**src/rtl/core_bus_arbiter_if.sv**
```systemverilog
// ---------------------------------------------------------------------------
// core_bus_arbiter_if
// Bundles the core-side channel buses and the controller-side memory port
// shared by core_bus_arbiter.
//   ch_read/ch_write        per-channel request levels, held until ch_response
//   ch_address/write_data   channel i packed at [i*BUS_WIDTH +: BUS_WIDTH]
//   ch_read_data            per-channel registered read data
//   ch_response             one-cycle completion pulse per channel
//   mem_read/mem_write      request to the memory controller
//   mem_address/write_data  registered request payload
//   mem_read_data           controller read data, valid with mem_response
//   mem_response            controller completion pulse
// Modports: slave is the arbiter's view, master is the surrounding system.
// ---------------------------------------------------------------------------
interface core_bus_arbiter_if #(
    parameter int unsigned NUM_PORTS = 2,
    parameter int unsigned BUS_WIDTH = 32
);
    logic [NUM_PORTS-1:0]           ch_read;
    logic [NUM_PORTS-1:0]           ch_write;
    logic [NUM_PORTS*BUS_WIDTH-1:0] ch_address;
    logic [NUM_PORTS*BUS_WIDTH-1:0] ch_write_data;
    logic [NUM_PORTS*BUS_WIDTH-1:0] ch_read_data;
    logic [NUM_PORTS-1:0]           ch_response;
    logic                           mem_read;
    logic                           mem_write;
    logic [BUS_WIDTH-1:0]           mem_address;
    logic [BUS_WIDTH-1:0]           mem_write_data;
    logic [BUS_WIDTH-1:0]           mem_read_data;
    logic                           mem_response;

    modport slave (
        input  ch_read, ch_write, ch_address, ch_write_data, mem_read_data, mem_response,
        output ch_read_data, ch_response, mem_read, mem_write, mem_address, mem_write_data
    );

    modport master (
        output ch_read, ch_write, ch_address, ch_write_data, mem_read_data, mem_response,
        input  ch_read_data, ch_response, mem_read, mem_write, mem_address, mem_write_data
    );
endinterface

```
**src/rtl/core_bus_arbiter.sv**
```systemverilog
// ---------------------------------------------------------------------------
// core_bus_arbiter
// Shares one memory-controller port among NUM_PORTS core-side channels with
// round-robin arbitration, per-channel read-data holding and a watchdog that
// aborts stalled transactions and records the first offending channel.
// Ports:
//   i_clk             system clock
//   i_rst_n           asynchronous active-low reset
//   io_bus            channel and memory buses (slave modport)
//   o_grant           one-hot owner of the current transaction, 0 when idle
//   o_busy            high while a transaction is in BUSY or DONE
//   o_timeout_error   sticky watchdog flag, cleared only by reset
//   o_error_channel   channel of the first timeout
// ---------------------------------------------------------------------------
module core_bus_arbiter #(
    parameter int unsigned NUM_PORTS      = 2,
    parameter int unsigned BUS_WIDTH      = 32,
    parameter int unsigned TIMEOUT_CYCLES = 1024,
    localparam int unsigned IDX_W         = (NUM_PORTS > 1) ? $clog2(NUM_PORTS) : 1
) (
    input  logic                    i_clk,
    input  logic                    i_rst_n,
    core_bus_arbiter_if.slave       io_bus,
    output logic [NUM_PORTS-1:0]    o_grant,
    output logic                    o_busy,
    output logic                    o_timeout_error,
    output logic [IDX_W-1:0]        o_error_channel
);
    localparam logic [1:0]  ST_IDLE   = 2'd0;
    localparam logic [1:0]  ST_BUSY   = 2'd1;
    localparam logic [1:0]  ST_DONE   = 2'd2;
    localparam bit          WDOG_EN   = (TIMEOUT_CYCLES != 0);
    localparam logic [31:0] WDOG_LAST = 32'(TIMEOUT_CYCLES - 1);

    logic [1:0]                     r_state;
    logic [IDX_W-1:0]               r_last_grant;
    logic [NUM_PORTS-1:0]           r_grant;
    logic [IDX_W-1:0]               r_gidx;
    logic                           r_is_write;
    logic                           r_mem_read;
    logic                           r_mem_write;
    logic [BUS_WIDTH-1:0]           r_mem_address;
    logic [BUS_WIDTH-1:0]           r_mem_write_data;
    logic [NUM_PORTS*BUS_WIDTH-1:0] r_ch_read_data;
    logic [NUM_PORTS-1:0]           r_ch_response;
    logic [31:0]                    r_wdog;
    logic                           r_timeout_error;
    logic [IDX_W-1:0]               r_error_channel;

    logic [NUM_PORTS-1:0]           w_req;
    logic [NUM_PORTS-1:0]           w_sel_onehot;
    logic [IDX_W-1:0]               w_sel_idx;
    logic                           w_sel_found;
    logic [BUS_WIDTH-1:0]           w_sel_addr;
    logic [BUS_WIDTH-1:0]           w_sel_wdata;
    logic                           w_sel_write;
    logic                           w_timeout;

    assign w_req = io_bus.ch_read | io_bus.ch_write;

    // Scan starts one past the previous owner so every requester is served in turn.
    always_comb begin
        w_sel_onehot = '0;
        w_sel_idx    = '0;
        w_sel_found  = 1'b0;
        for (int unsigned k = 1; k <= NUM_PORTS; k++) begin
            int unsigned scan;
            scan = (32'(r_last_grant) + k) % NUM_PORTS;
            if (!w_sel_found && w_req[scan[IDX_W-1:0]]) begin
                w_sel_found                    = 1'b1;
                w_sel_idx                      = scan[IDX_W-1:0];
                w_sel_onehot[scan[IDX_W-1:0]]  = 1'b1;
            end
        end
    end

    always_comb begin
        w_sel_addr  = '0;
        w_sel_wdata = '0;
        for (int i = 0; i < NUM_PORTS; i++) begin
            if (w_sel_onehot[i]) begin
                w_sel_addr  = io_bus.ch_address[i*BUS_WIDTH +: BUS_WIDTH];
                w_sel_wdata = io_bus.ch_write_data[i*BUS_WIDTH +: BUS_WIDTH];
            end
        end
    end

    // A channel raising both read and write is treated as a write.
    assign w_sel_write = |(w_sel_onehot & io_bus.ch_write);
    assign w_timeout   = WDOG_EN && (r_wdog == WDOG_LAST);

    always_ff @(posedge i_clk or negedge i_rst_n) begin
        if (!i_rst_n) begin
            r_state          <= ST_IDLE;
            r_last_grant     <= IDX_W'(NUM_PORTS - 1);
            r_grant          <= '0;
            r_gidx           <= '0;
            r_is_write       <= 1'b0;
            r_mem_read       <= 1'b0;
            r_mem_write      <= 1'b0;
            r_mem_address    <= '0;
            r_mem_write_data <= '0;
            r_ch_read_data   <= '0;
            r_ch_response    <= '0;
            r_wdog           <= '0;
            r_timeout_error  <= 1'b0;
            r_error_channel  <= '0;
        end else begin
            r_ch_response <= '0;
            case (r_state)
                ST_IDLE: begin
                    if (w_sel_found) begin
                        r_grant          <= w_sel_onehot;
                        r_gidx           <= w_sel_idx;
                        r_is_write       <= w_sel_write;
                        r_mem_read       <= !w_sel_write;
                        r_mem_write      <= w_sel_write;
                        r_mem_address    <= w_sel_addr;
                        r_mem_write_data <= w_sel_wdata;
                        r_wdog           <= '0;
                        r_state          <= ST_BUSY;
                    end
                end
                ST_BUSY: begin
                    // A response arriving on the timeout cycle still counts as a completion.
                    if (io_bus.mem_response || w_timeout) begin
                        r_mem_read    <= 1'b0;
                        r_mem_write   <= 1'b0;
                        r_ch_response <= r_grant;
                        r_last_grant  <= r_gidx;
                        r_wdog        <= '0;
                        r_state       <= ST_DONE;
                        if (!r_is_write) begin
                            for (int i = 0; i < NUM_PORTS; i++) begin
                                if (r_grant[i]) begin
                                    r_ch_read_data[i*BUS_WIDTH +: BUS_WIDTH] <=
                                        io_bus.mem_response ? io_bus.mem_read_data : '1;
                                end
                            end
                        end
                        if (!io_bus.mem_response && !r_timeout_error) begin
                            r_timeout_error <= 1'b1;
                            r_error_channel <= r_gidx;
                        end
                    end else begin
                        r_wdog <= r_wdog + 32'd1;
                    end
                end
                ST_DONE: begin
                    // Single gap cycle lets the finished requester drop its request.
                    r_grant <= '0;
                    r_state <= ST_IDLE;
                end
                default: r_state <= ST_IDLE;
            endcase
        end
    end

    assign io_bus.mem_read       = r_mem_read;
    assign io_bus.mem_write      = r_mem_write;
    assign io_bus.mem_address    = r_mem_address;
    assign io_bus.mem_write_data = r_mem_write_data;
    assign io_bus.ch_read_data   = r_ch_read_data;
    assign io_bus.ch_response    = r_ch_response;
    assign o_grant               = r_grant;
    assign o_busy                = (r_state != ST_IDLE);
    assign o_timeout_error       = r_timeout_error;
    assign o_error_channel       = r_error_channel;
endmodule

```
**src/flat_wrapper.sv**
```systemverilog
// flat-port wrapper written by rule: the top's interface ports become plain ports
module core_bus_arbiter_flat 
#(
    parameter int unsigned NUM_PORTS      = 2,
    parameter int unsigned BUS_WIDTH      = 32,
    parameter int unsigned TIMEOUT_CYCLES = 1024,
    localparam int unsigned IDX_W         = (NUM_PORTS > 1) ? $clog2(NUM_PORTS) : 1
)
  (i_clk, i_rst_n, o_grant, o_busy, o_timeout_error, o_error_channel, io_bus_ch_read, io_bus_ch_write, io_bus_ch_address, io_bus_ch_write_data, io_bus_mem_read_data, io_bus_mem_response, io_bus_ch_read_data, io_bus_ch_response, io_bus_mem_read, io_bus_mem_write, io_bus_mem_address, io_bus_mem_write_data);
  core_bus_arbiter_if #(.NUM_PORTS(NUM_PORTS), .BUS_WIDTH(BUS_WIDTH)) io_bus_i ();
  input  logic i_clk;
  input  logic i_rst_n;
  output logic [NUM_PORTS-1:0] o_grant;
  output logic o_busy;
  output logic o_timeout_error;
  output logic [IDX_W-1:0] o_error_channel;
  input wire logic [$bits(io_bus_i.ch_read)-1:0] io_bus_ch_read;
  input wire logic [$bits(io_bus_i.ch_write)-1:0] io_bus_ch_write;
  input wire logic [$bits(io_bus_i.ch_address)-1:0] io_bus_ch_address;
  input wire logic [$bits(io_bus_i.ch_write_data)-1:0] io_bus_ch_write_data;
  input wire logic [$bits(io_bus_i.mem_read_data)-1:0] io_bus_mem_read_data;
  input wire logic [$bits(io_bus_i.mem_response)-1:0] io_bus_mem_response;
  output wire logic [$bits(io_bus_i.ch_read_data)-1:0] io_bus_ch_read_data;
  output wire logic [$bits(io_bus_i.ch_response)-1:0] io_bus_ch_response;
  output wire logic [$bits(io_bus_i.mem_read)-1:0] io_bus_mem_read;
  output wire logic [$bits(io_bus_i.mem_write)-1:0] io_bus_mem_write;
  output wire logic [$bits(io_bus_i.mem_address)-1:0] io_bus_mem_address;
  output wire logic [$bits(io_bus_i.mem_write_data)-1:0] io_bus_mem_write_data;
  assign io_bus_i.ch_read = io_bus_ch_read;
  assign io_bus_i.ch_write = io_bus_ch_write;
  assign io_bus_i.ch_address = io_bus_ch_address;
  assign io_bus_i.ch_write_data = io_bus_ch_write_data;
  assign io_bus_i.mem_read_data = io_bus_mem_read_data;
  assign io_bus_i.mem_response = io_bus_mem_response;
  assign io_bus_ch_read_data = io_bus_i.ch_read_data;
  assign io_bus_ch_response = io_bus_i.ch_response;
  assign io_bus_mem_read = io_bus_i.mem_read;
  assign io_bus_mem_write = io_bus_i.mem_write;
  assign io_bus_mem_address = io_bus_i.mem_address;
  assign io_bus_mem_write_data = io_bus_i.mem_write_data;
  core_bus_arbiter #(.NUM_PORTS(NUM_PORTS), .BUS_WIDTH(BUS_WIDTH), .TIMEOUT_CYCLES(TIMEOUT_CYCLES)) u_core (.i_clk(i_clk), .i_rst_n(i_rst_n), .io_bus(io_bus_i), .o_grant(o_grant), .o_busy(o_busy), .o_timeout_error(o_timeout_error), .o_error_channel(o_error_channel));
endmodule
```
**config.mk**
```make
export PLATFORM = ihp-sg13g2
export DESIGN_NAME = core_bus_arbiter_flat
export DESIGN_NICKNAME = d
export VERILOG_FILES = /design/src/rtl/core_bus_arbiter_if.sv /design/src/rtl/core_bus_arbiter.sv /design/src/flat_wrapper.sv
export SDC_FILE = /design/constraint.sdc
export NUM_CORES = 1
export LEC_CHECK = 0
export ABC_AREA = 1
export BUFFER_PORTS_ARGS = -buffer_cell sg13g2_buf_2
export CAP_MARGIN = 40
export CORE_UTILIZATION = 30
export DETAILED_ROUTE_END_ITERATION = 8
export GPL_TIMING_DRIVEN = 0
export PLACE_DENSITY_LB_ADDON = 0.12
export SLEW_MARGIN = 20
export SYNTH_ARGS = -nofsm -noshare
export SYNTH_HDL_FRONTEND = slang
export SYNTH_SLANG_ARGS = --single-unit
```
**constraint.sdc**
```tcl
create_clock -name i_clk -period 1.7 [get_ports i_clk]
set_clock_uncertainty 0.05 [all_clocks]
set_input_delay 0.425 -clock i_clk [delete_from_list [all_inputs] [get_ports i_clk]]
set_output_delay 0.425 -clock i_clk [all_outputs]
set_load 0.005 [all_outputs]
```
==> results of run 1 <==
path summary, 6_finish.rpt:
kind,from,endpoint,slack [ns],cells past startpoint
worst max-delay path,u_core.r_wdog[3],u_core.r_wdog[31],-0.30,17
worst min-delay path,io_bus_ch_address[14],u_core.io_bus.mem_address[14],0.18,3
worst max register to register,u_core.r_wdog[3],u_core.r_wdog[31],-0.30,17
worst min register to register,u_core.io_bus.ch_read_data[12],u_core.io_bus.ch_read_data[12],0.24,2
max in group asynchronous,i_rst_n,u_core.io_bus.mem_write_data[1],0.43,5
min in group asynchronous,i_rst_n,u_core.io_bus.mem_address[5],0.57,3
report_power, final:
group | switching (mW) | internal [mW] | total (mW)
clock | 1.40 | 2.82 | 4.21
combinational | 2.36 | 2.40 | 4.76
sequential | 0.560 | 7.80 | 8.36
total | 4.32 | 13.0 | 17.3
critical path, delay by kind of cell, from the launching register on:
| kind | cells | cell delay [ns] |
|---|---|---|
| flops | 1 | 0.19 |
| simple gates | 13 | 1.22 |
| buf+inv | 4 | 0.42 |
per-stage QoR:
| stage | TNS [ns] | power [mW] | instance area [um^2] | utilization [%] | std cells |
|---|---|---|---|---|---|
| after floorplan | 0 | 10.05 | 14180 | - | 881 |
| after detailed placement | -69.12 | 12.51 | 17470 | 37.38 | 1259 |
| after global routing | -19.46 | 18.26 | 21150 | 45.24 | 1419 |
| after global placement | -249.59 | 12.31 | 16930 | 36.22 | 1184 |
| final | -4.786 | 17.34 | 21150 | 45.24 | 1419 |
| after CTS | -12.27 | 17.27 | 20540 | 43.94 | 1393 |
Yosys cell counts (all sizes together):
library cell | count | area share (%)
dfrbpq | 173 | 60
a21oi | 10 | 0.64
buf | 48 | 2.9
a21o | 1 | 0.090
a22oi | 9 | 0.69
nor2 | 36 | 1.9
nor2b | 8 | 0.59
nand3 | 72 | 4.6
o21ai | 166 | 11
nand4 | 7 | 0.54
nor4 | 1 | 0.077
nor3 | 22 | 1.8
nand2b | 3 | 0.19
nand3b | 2 | 0.18
and3 | 1 | 0.090
inv | 120 | 4.7
and2 | 3 | 0.19
mux2 | 1 | 0.13
nand2 | 198 | 10
state kept, by name, indices dropped and copies added, names as in the netlist:
| register | flops |
|---|---|
| u_core.r_last_grant | 1 |
| u_core.o_timeout_error | 1 |
| u_core.r_state | 2 |
| u_core.io_bus.mem_address | 32 |
| u_core.r_wdog | 32 |
| u_core.io_bus.mem_read | 1 |
| u_core.io_bus.mem_write | 1 |
| u_core.io_bus.ch_response | 2 |
| u_core.io_bus.mem_write_data | 32 |
| u_core.io_bus.ch_read_data | 64 |
| u_core.r_gidx | 1 |
| u_core.o_error_channel | 1 |
| u_core.o_grant | 2 |
| u_core.r_is_write | 1 |
layout make-up:
type	count	area (um^2)
buffer	41	529.8
clock buffer	49	1504
clock inverter	13	70.76
fill	2896	25600
inverter	120	691.3
multi-input combinational	540	4739
sequential	173	8491
timing repair buffer	483	5122
cell families after synthesis:
group                  Yosys count  synth area share (%)
AO/OA/AOI/OAI                  186                 12.04
buffers and inverters          168                 7.638
flip-flops                     173                 59.76
multiplexers                     1                0.1279
AND/OR/NAND/NOR                353                 20.43
layer usage:
layer / wire, um / up-vias / share of wire, %
Metal5: 0 / - / 0
Metal3: 21690 / 79 / 51
Metal4: 497 / 0 / 1.2
Metal1: - / 4063 / -
Metal2: 20630 / 3513 / 48
placed cells by master, fill, tap and decap left out:
master	instances
sg13g2_a22oi_1	9
sg13g2_nor2_1	27
sg13g2_buf_8	43
sg13g2_inv_4	3
sg13g2_nor2b_1	3
sg13g2_a21o_1	1
sg13g2_buf_4	1
sg13g2_dfrbpq_2	9
sg13g2_inv_2	12
sg13g2_dfrbpq_1	164
sg13g2_nand2_2	12
sg13g2_nor2_2	9
sg13g2_buf_2	316
sg13g2_nor4_2	1
sg13g2_a21oi_1	7
sg13g2_buf_16	45
sg13g2_inv_1	118
sg13g2_nor2b_2	5
sg13g2_nand3b_1	2
sg13g2_nand2_1	186
sg13g2_and2_1	2
sg13g2_mux2_1	1
sg13g2_buf_1	168
sg13g2_nor3_2	12
sg13g2_and3_1	1
sg13g2_nand4_1	7
sg13g2_and2_2	1
sg13g2_nor3_1	10
sg13g2_nand3_1	72
sg13g2_o21ai_1	166
sg13g2_nand2b_1	3
sg13g2_a21oi_2	3
repair_timing:
action | in CTS | in global routing
resized for setup | 108 | 64
setup buffers | 81 | 74
pin swaps | 19 | 25
endpoints found under the setup margin | 96 | 123
hold endpoints to repair | 0 | 0
==> tab_implementation.tex, run 1 <==
\begin{tabular}{lr}
\hline
Metric & Value \\
\hline
\multicolumn{2}{l}{\textbf{Synth}} \\
\quad Synthesized Nets & 1048 \\
\quad Number of standard cells after synthesis & about 880 \\
\quad Number of distinct library cell variants in the gate-level netlist after synthesis & 27 \\
\quad Syn avg cell area & 16.10 um\^{}2 \\
\quad Share of synthesized area occupied by flip-flops and latches & 59.76\% \\
\quad Synth Cell Area & 0.01418 mm\^{}2 \\
\quad FF+latch count, synth & 173 \\
\quad Synth Warn \# & 1 \\
\multicolumn{2}{l}{\textbf{Worst setup path}} \\
\quad Critical Path Slowest Stage Cell & sg13g2\_dfrbpq\_2 \\
\quad Data arrival time of the critical path & 2.21 ns \\
\quad CP required & 1.90 ns \\
\quad Largest driver fanout on the critical path & 4 \\
\quad Worst stage delay on the critical path & 0.19 ns \\
\quad Crit start category & register \\
\quad Category of the most critical setup path & register to register \\
\quad Worst path cell trace & nand2\_2 -> nor2\_2 -> nand3\_1 -> buf\_2 -> nor3\_2 -> buf\_1 -> nand3\_1 -> nor3\_2 -> nand3\_1 -> nor3\_2 -> nand3\_1 -> buf\_4 -> nor3\_2 -> buf\_1 -> nand4\_1 -> nand2\_1 -> nor2b\_2 \\
\quad CP Capture Type & register \\
\multicolumn{2}{l}{\textbf{Routing}} \\
\quad Via-per-instance ratio & about 5.4 \\
\quad DRC errors left & 0 \\
\quad DRC violation total after the first TritonRoute iteration & 317 \\
\quad Router iterations before antenna repair & 4 \\
\quad Post-detailed-routing wire length & 42810 um \\
\quad Detailed-route via count & 7655 \\
\quad Number of nets with antenna violations after detailed routing & 0 \\
\quad DR WL/cell & 30.17 um \\
\multicolumn{2}{l}{\textbf{Timing}} \\
\quad Setup repair after global routing missed its margin & yes \\
\quad Hold WS & 0.1801 ns \\
\quad Highest Clock Rate & approximately 0.50 GHz \\
\quad Final setup violation count & 57 \\
\quad Transition time at the pin with the least slew margin & 0.2500 ns \\
\quad Period utilization & 117.8\% \\
\quad Post-layout worst setup margin & -0.3025 ns \\
\quad Worst slew slack as a fraction of its limit & between 90\% and 100\% \\
\quad Min Tclk post-route & 2.003 ns \\
\quad Max-slew violation total from the final report & 0 \\
\quad Number of max-fanout violations in the final report & 1 \\
\quad Total count of hold-check failures in the final report & 0 \\
\multicolumn{2}{l}{\textbf{Job}} \\
\quad Max-Cap Viols & 0 \\
\multicolumn{2}{l}{\textbf{CTS}} \\
\quad Clock insertion delay at the later pin of the skew report & 0.37 ns \\
\quad Clock Pin Slew Worst Setup and Hold Paths & approximately 0.030 ns \\
\quad Maximum level of the CTS H-tree & 5 \\
\quad Number of buffers inserted by hold repair at cts & 0 \\
\quad Library cell used as clock root buffer & sg13g2\_buf\_8 \\
\quad Number of clock sinks & 173 \\
\quad Maximum root-to-sink buffer count & 3 \\
\quad Number of buffers created by CTS & 49 \\
\quad Clock tree from TritonCTS & done \\
\multicolumn{2}{l}{\textbf{Die}} \\
\quad Num ports & around 300 \\
\quad Die footprint & about 0.064 mm\^{}2 \\
\quad Standard-cell row count & 57 \\
\quad Initial Util & 30.34\% \\
\quad Placeable core region & 0.04675 mm\^{}2 \\
\quad Num tapcells & 0 \\
\quad Die Span X & 252.4 um \\
\quad Die boundary height & roughly 250 um \\
\multicolumn{2}{l}{\textbf{Worst hold path}} \\
\quad Worst min path class & primary input to register \\
\multicolumn{2}{l}{\textbf{Global routing}} \\
\quad Total global-route track usage & under 10\% \\
\quad Largest net degree at the start of global routing & 17 \\
\quad Routing usage on Metal3 & 15.71\% \\
\quad GR peak layer & Metal2 \\
\quad GR Util Metal2 & 19.12\% \\
\quad Antenna violations before repair & 0 \\
\quad Number of global-route vias before repair & 8371 \\
\quad First-pass GRT wire length & between 60000 and 70000 um \\
\quad Total congestion overflow after global routing & 0 \\
\quad Global routing usage on Metal4 & 0\% \\
\multicolumn{2}{l}{\textbf{Pwr}} \\
\quad Maximum ir drop on the vdd rail & 0.007966 V \\
\quad Leakage power summed over all cells & $\sim$1800 nW \\
\quad Power density cells & 819.7 mW/mm\^{}2 \\
\multicolumn{2}{l}{\textbf{Final layout}} \\
\quad Final net count & between 1500 and 2000 \\
\quad Area grow syn2layout & 49.13\% \\
\quad Diode count & 0 \\
\quad Fraction of final layout cells sized beyond drive strength 1 & between 30\% and 40\% \\
\multicolumn{2}{l}{\textbf{Placed design}} \\
\quad Input/output buffers & 303 \\
\quad Routability cong. & 0.6085 \\
\quad Worst slack, placed & -0.9846 ns \\
\quad Final HPWL DP & 32870 um \\
\multicolumn{2}{l}{\textbf{Status}} \\
\quad Outcome & finished with violations \\
\quad Failing checks & fanout limit, setup timing \\
\hline
\end{tabular}
No activity file was read; power rests on OpenSTA's default activity.
==> inputs of run 2 (changes only) <==
- CORE_ASPECT_RATIO: unset -> 0.8
==> tab_implementation.tex, run 2 (synthesis results as in run 1) <==
\begin{tabular}{lr}
\hline
Metric & Value \\
\hline
\multicolumn{2}{l}{\textbf{CTS}} \\
\quad Clock Pin Slew Worst Setup and Hold Paths & 0.03 ns (about the same) \\
\quad Number of buffers inserted by hold repair at cts & 0 (unchanged) \\
\quad Clock tree from TritonCTS & done \\
\quad Maximum root-to-sink buffer count & 3 (unchanged) \\
\quad Clock insertion delay at the later pin of the skew report & 0.37 ns (about the same) \\
\quad Number of clock sinks & 173 (unchanged) \\
\quad Number of buffers created by CTS & 49 (unchanged) \\
\quad Maximum level of the CTS H-tree & 5 (unchanged) \\
\quad Library cell used as clock root buffer & sg13g2\_buf\_8 \\
\multicolumn{2}{l}{\textbf{Final layout}} \\
\quad Most frequent cells in the layout & 319 x sg13g2\_buf\_2, 188 x sg13g2\_nand2\_1, 166 x sg13g2\_o21ai\_1, 166 x sg13g2\_dfrbpq\_1, 153 x sg13g2\_buf\_1 \\
\quad Fraction of final layout cells sized beyond drive strength 1 & 33.64\% (+0.38 points) \\
\quad Post-route cell area & 0.02096 mm\^{}2 (-0.90\%) \\
\quad Most common library cell in the layout ignoring fill and taps & sg13g2\_buf\_2 \\
\quad Sequential cell area & 0.008488 mm\^{}2 (about the same) \\
\quad Multi-input logic area & 0.004739 mm\^{}2 (unchanged) \\
\quad Area grow syn2layout & 47.79\% \\
\quad Fill cell total of the finished layout & 2856 (-1.4\%) \\
\quad End-of-flow core utilization & 44.85\% (-0.39 points) \\
\quad Flip-flop count of the largest register after layout & 64 (unchanged) \\
\quad Diode count & 0 (unchanged) \\
\quad Final net count & 1562 (-0.83\%) \\
\multicolumn{2}{l}{\textbf{Pwr}} \\
\quad Maximum ir drop on the vdd rail & 0.01158 V (+45\%) \\
\quad Leakage power summed over all cells & 1767 nW (+0.82\%) \\
\quad Power density cells & 824.7 mW/mm\^{}2 (+0.60\%) \\
\multicolumn{2}{l}{\textbf{Worst setup path}} \\
\quad Worst stage delay on the critical path & 0.19 ns (about the same) \\
\quad CP Capture Type & register \\
\quad Worst path cell trace & nand2\_2 -> nor2\_2 -> nand3\_1 -> buf\_1 -> inv\_2 -> nand4\_1 -> nand3\_1 -> buf\_2 -> inv\_8 -> nor3\_2 -> inv\_2 -> buf\_1 -> nor3\_2 -> buf\_2 -> buf\_16 -> buf\_8 -> buf\_16 -> buf\_16 -> o21ai\_1 \\
\quad Crit start category & register \\
\quad Largest driver fanout on the critical path & 8 (+4) \\
\quad Category of the most critical setup path & register to register \\
\quad Critical Path Slowest Stage Cell & sg13g2\_dfrbpq\_2 \\
\quad Top cell by count, worst path & sg13g2\_buf\_16 \\
\quad CP bufs+invs & 11 (+7) \\
\quad Data arrival time of the critical path & 2.12 ns (-0.09 ns) \\
\quad CP required & 1.90 ns (about the same) \\
\quad Cell type group with the largest total delay on the critical path & buffers and inverters \\
\multicolumn{2}{l}{\textbf{Global routing}} \\
\quad Total global-route track usage & 8.446\% (-0.20 points) \\
\quad First-pass GRT wire length & 60520 um (-2.5\%) \\
\quad Largest net degree at the start of global routing & 17 (unchanged) \\
\quad Total congestion overflow after global routing & 0 (unchanged) \\
\quad Number of global-route vias before repair & 8382 (+0.13\%) \\
\quad Antenna violations before repair & 0 (unchanged) \\
\multicolumn{2}{l}{\textbf{Die}} \\
\quad Num ports & 304 (unchanged) \\
\quad Die boundary height & 229.5 um (-9.1\%) \\
\quad Placeable core region & 0.04673 mm\^{}2 (about the same) \\
\quad Initial Util & 30.35\% (about the same) \\
\quad Die Span X & 278.1 um (+10\%) \\
\quad Num tapcells & 0 (unchanged) \\
\quad Die footprint & 0.06381 mm\^{}2 (+0.15\%) \\
\quad Standard-cell row count & 51 (-11\%) \\
\multicolumn{2}{l}{\textbf{Timing}} \\
\quad Total count of hold-check failures in the final report & 0 (unchanged) \\
\quad Number of max-fanout violations in the final report & 1 (unchanged) \\
\quad Sum of negative setup slack & -13.37 ns (-8.582 ns) \\
\quad Highest Clock Rate & 0.5189 GHz (+3.9\%) \\
\quad Worst slew slack as a fraction of its limit & 89.87\% (-0.16 points) \\
\quad Max-slew violation total from the final report & 0 (unchanged) \\
\quad Setup repair after global routing missed its margin & yes \\
\quad Period utilization & 113.4\% (-4.4 points) \\
\quad Final setup violation count & 80 (+40\%) \\
\quad Min Tclk post-route & 1.927 ns (-0.07550 ns) \\
\quad Transition time at the pin with the least slew margin & 0.2541 ns (+0.004072 ns) \\
\quad Post-layout worst setup margin & -0.2270 ns (+0.07550 ns) \\
\multicolumn{2}{l}{\textbf{Status}} \\
\quad Outcome & finished with violations \\
\quad Failing checks & fanout limit, setup timing \\
\multicolumn{2}{l}{\textbf{Routing}} \\
\quad Post-detailed-routing wire length & 41100 um (-4.0\%) \\
\quad DR WL/cell & 29.23 um (-3.1\%) \\
\quad Detailed-route via count & 7569 (-1.1\%) \\
\quad Via-per-instance ratio & 5.383 (-0.21\%) \\
\quad DRC violation total after the first TritonRoute iteration & 429 (+35\%) \\
\quad Number of nets with antenna violations after detailed routing & 0 (unchanged) \\
\quad Router iterations before antenna repair & 4 (unchanged) \\
\quad DRC errors left & 0 (unchanged) \\
\multicolumn{2}{l}{\textbf{Worst hold path}} \\
\quad Worst min path class & primary input to register \\
\multicolumn{2}{l}{\textbf{Placed design}} \\
\quad Routability cong. & 0.6062 (-0.38\%) \\
\quad Final HPWL DP & 31900 um (-3.0\%) \\
\quad Input/output buffers & 303 (unchanged) \\
\quad Cell Area, Placed & 0.01747 mm\^{}2 (about the same) \\
\multicolumn{2}{l}{\textbf{Job}} \\
\quad Max-Cap Viols & 0 (unchanged) \\
\hline
\end{tabular}
[run 2: tightest hold or removal path: stages]
cell and delay, ns:
sg13g2_buf_2 0.06, sg13g2_inv_1 0.03, sg13g2_o21ai_1 0.05
[run 2: what timing repair did]
| item | CTS | global route |
|---|---|---|
| endpoints found under the setup margin | 95 | 118 |
| setup buffers | 98 | 25 |
| pin swaps | 24 | 34 |
| resized for setup | 123 | 42 |
[run 2: metal layers]
metal   up-vias  share of wire [%]  track usage [%]  routed length (um)
Metal1     4039                  -                -                   -
Metal2     3455                 50            18.97               20450
Metal3       75                 49            15.04               20160
Metal4        0                1.2           0.1167                 494
Metal5        -                  0                0                   0
[run 2: per-stage QoR]
stage | power [mW] | setup WS (ns) | hold WS, ns | instances
finish | 17.28 | -0.2270 | 0.1822 | 1406
floorplan | 10.05 | 0.005160 | 0.2087 | 881
CTS | 17.36 | -0.2983 | 0.1598 | 1412
detailed placement | 12.49 | -1.029 | 0.2398 | 1258
global route | 18.20 | -0.4507 | 0.1538 | 1406
global placement | 12.30 | -1.336 | 0.2338 | 1184
[run 2: where the power goes]
group | internal (mW) | switching (mW) | total [mW]
Sequential | 7.80 | 0.543 | 8.34
Clock | 2.81 | 1.39 | 4.21
Combinational | 2.36 | 2.38 | 4.73
Total | 13.0 | 4.31 | 17.3
[run 2: area by class of cell]
type | count | area share, %
plain buffers | 46 | 3.619
repair buffers | 465 | 22.39
multi-input cells | 540 | 22.61
clock inverters | 13 | 0.3376
inverters | 120 | 3.368
clock buffers | 49 | 7.177
flip-flops and latches | 173 | 40.50
[run 2: worst paths after layout]
check / start / to / slack (ns) / cells past startpoint
worst max-delay path: u_core.r_wdog[3] / u_core.io_bus.ch_read_data[27] / -0.23 / 19
min in group asynchronous: i_rst_n / u_core.r_wdog[5] / 0.52 / 3
max in group asynchronous: i_rst_n / u_core.io_bus.mem_write_data[22] / 0.38 / 6
worst min-delay path: io_bus_ch_address[30] / u_core.io_bus.mem_address[30] / 0.18 / 3
worst min register to register: u_core.io_bus.ch_read_data[17] / u_core.io_bus.ch_read_data[17] / 0.24 / 2
worst max register to register: u_core.r_wdog[3] / u_core.io_bus.ch_read_data[27] / -0.23 / 19
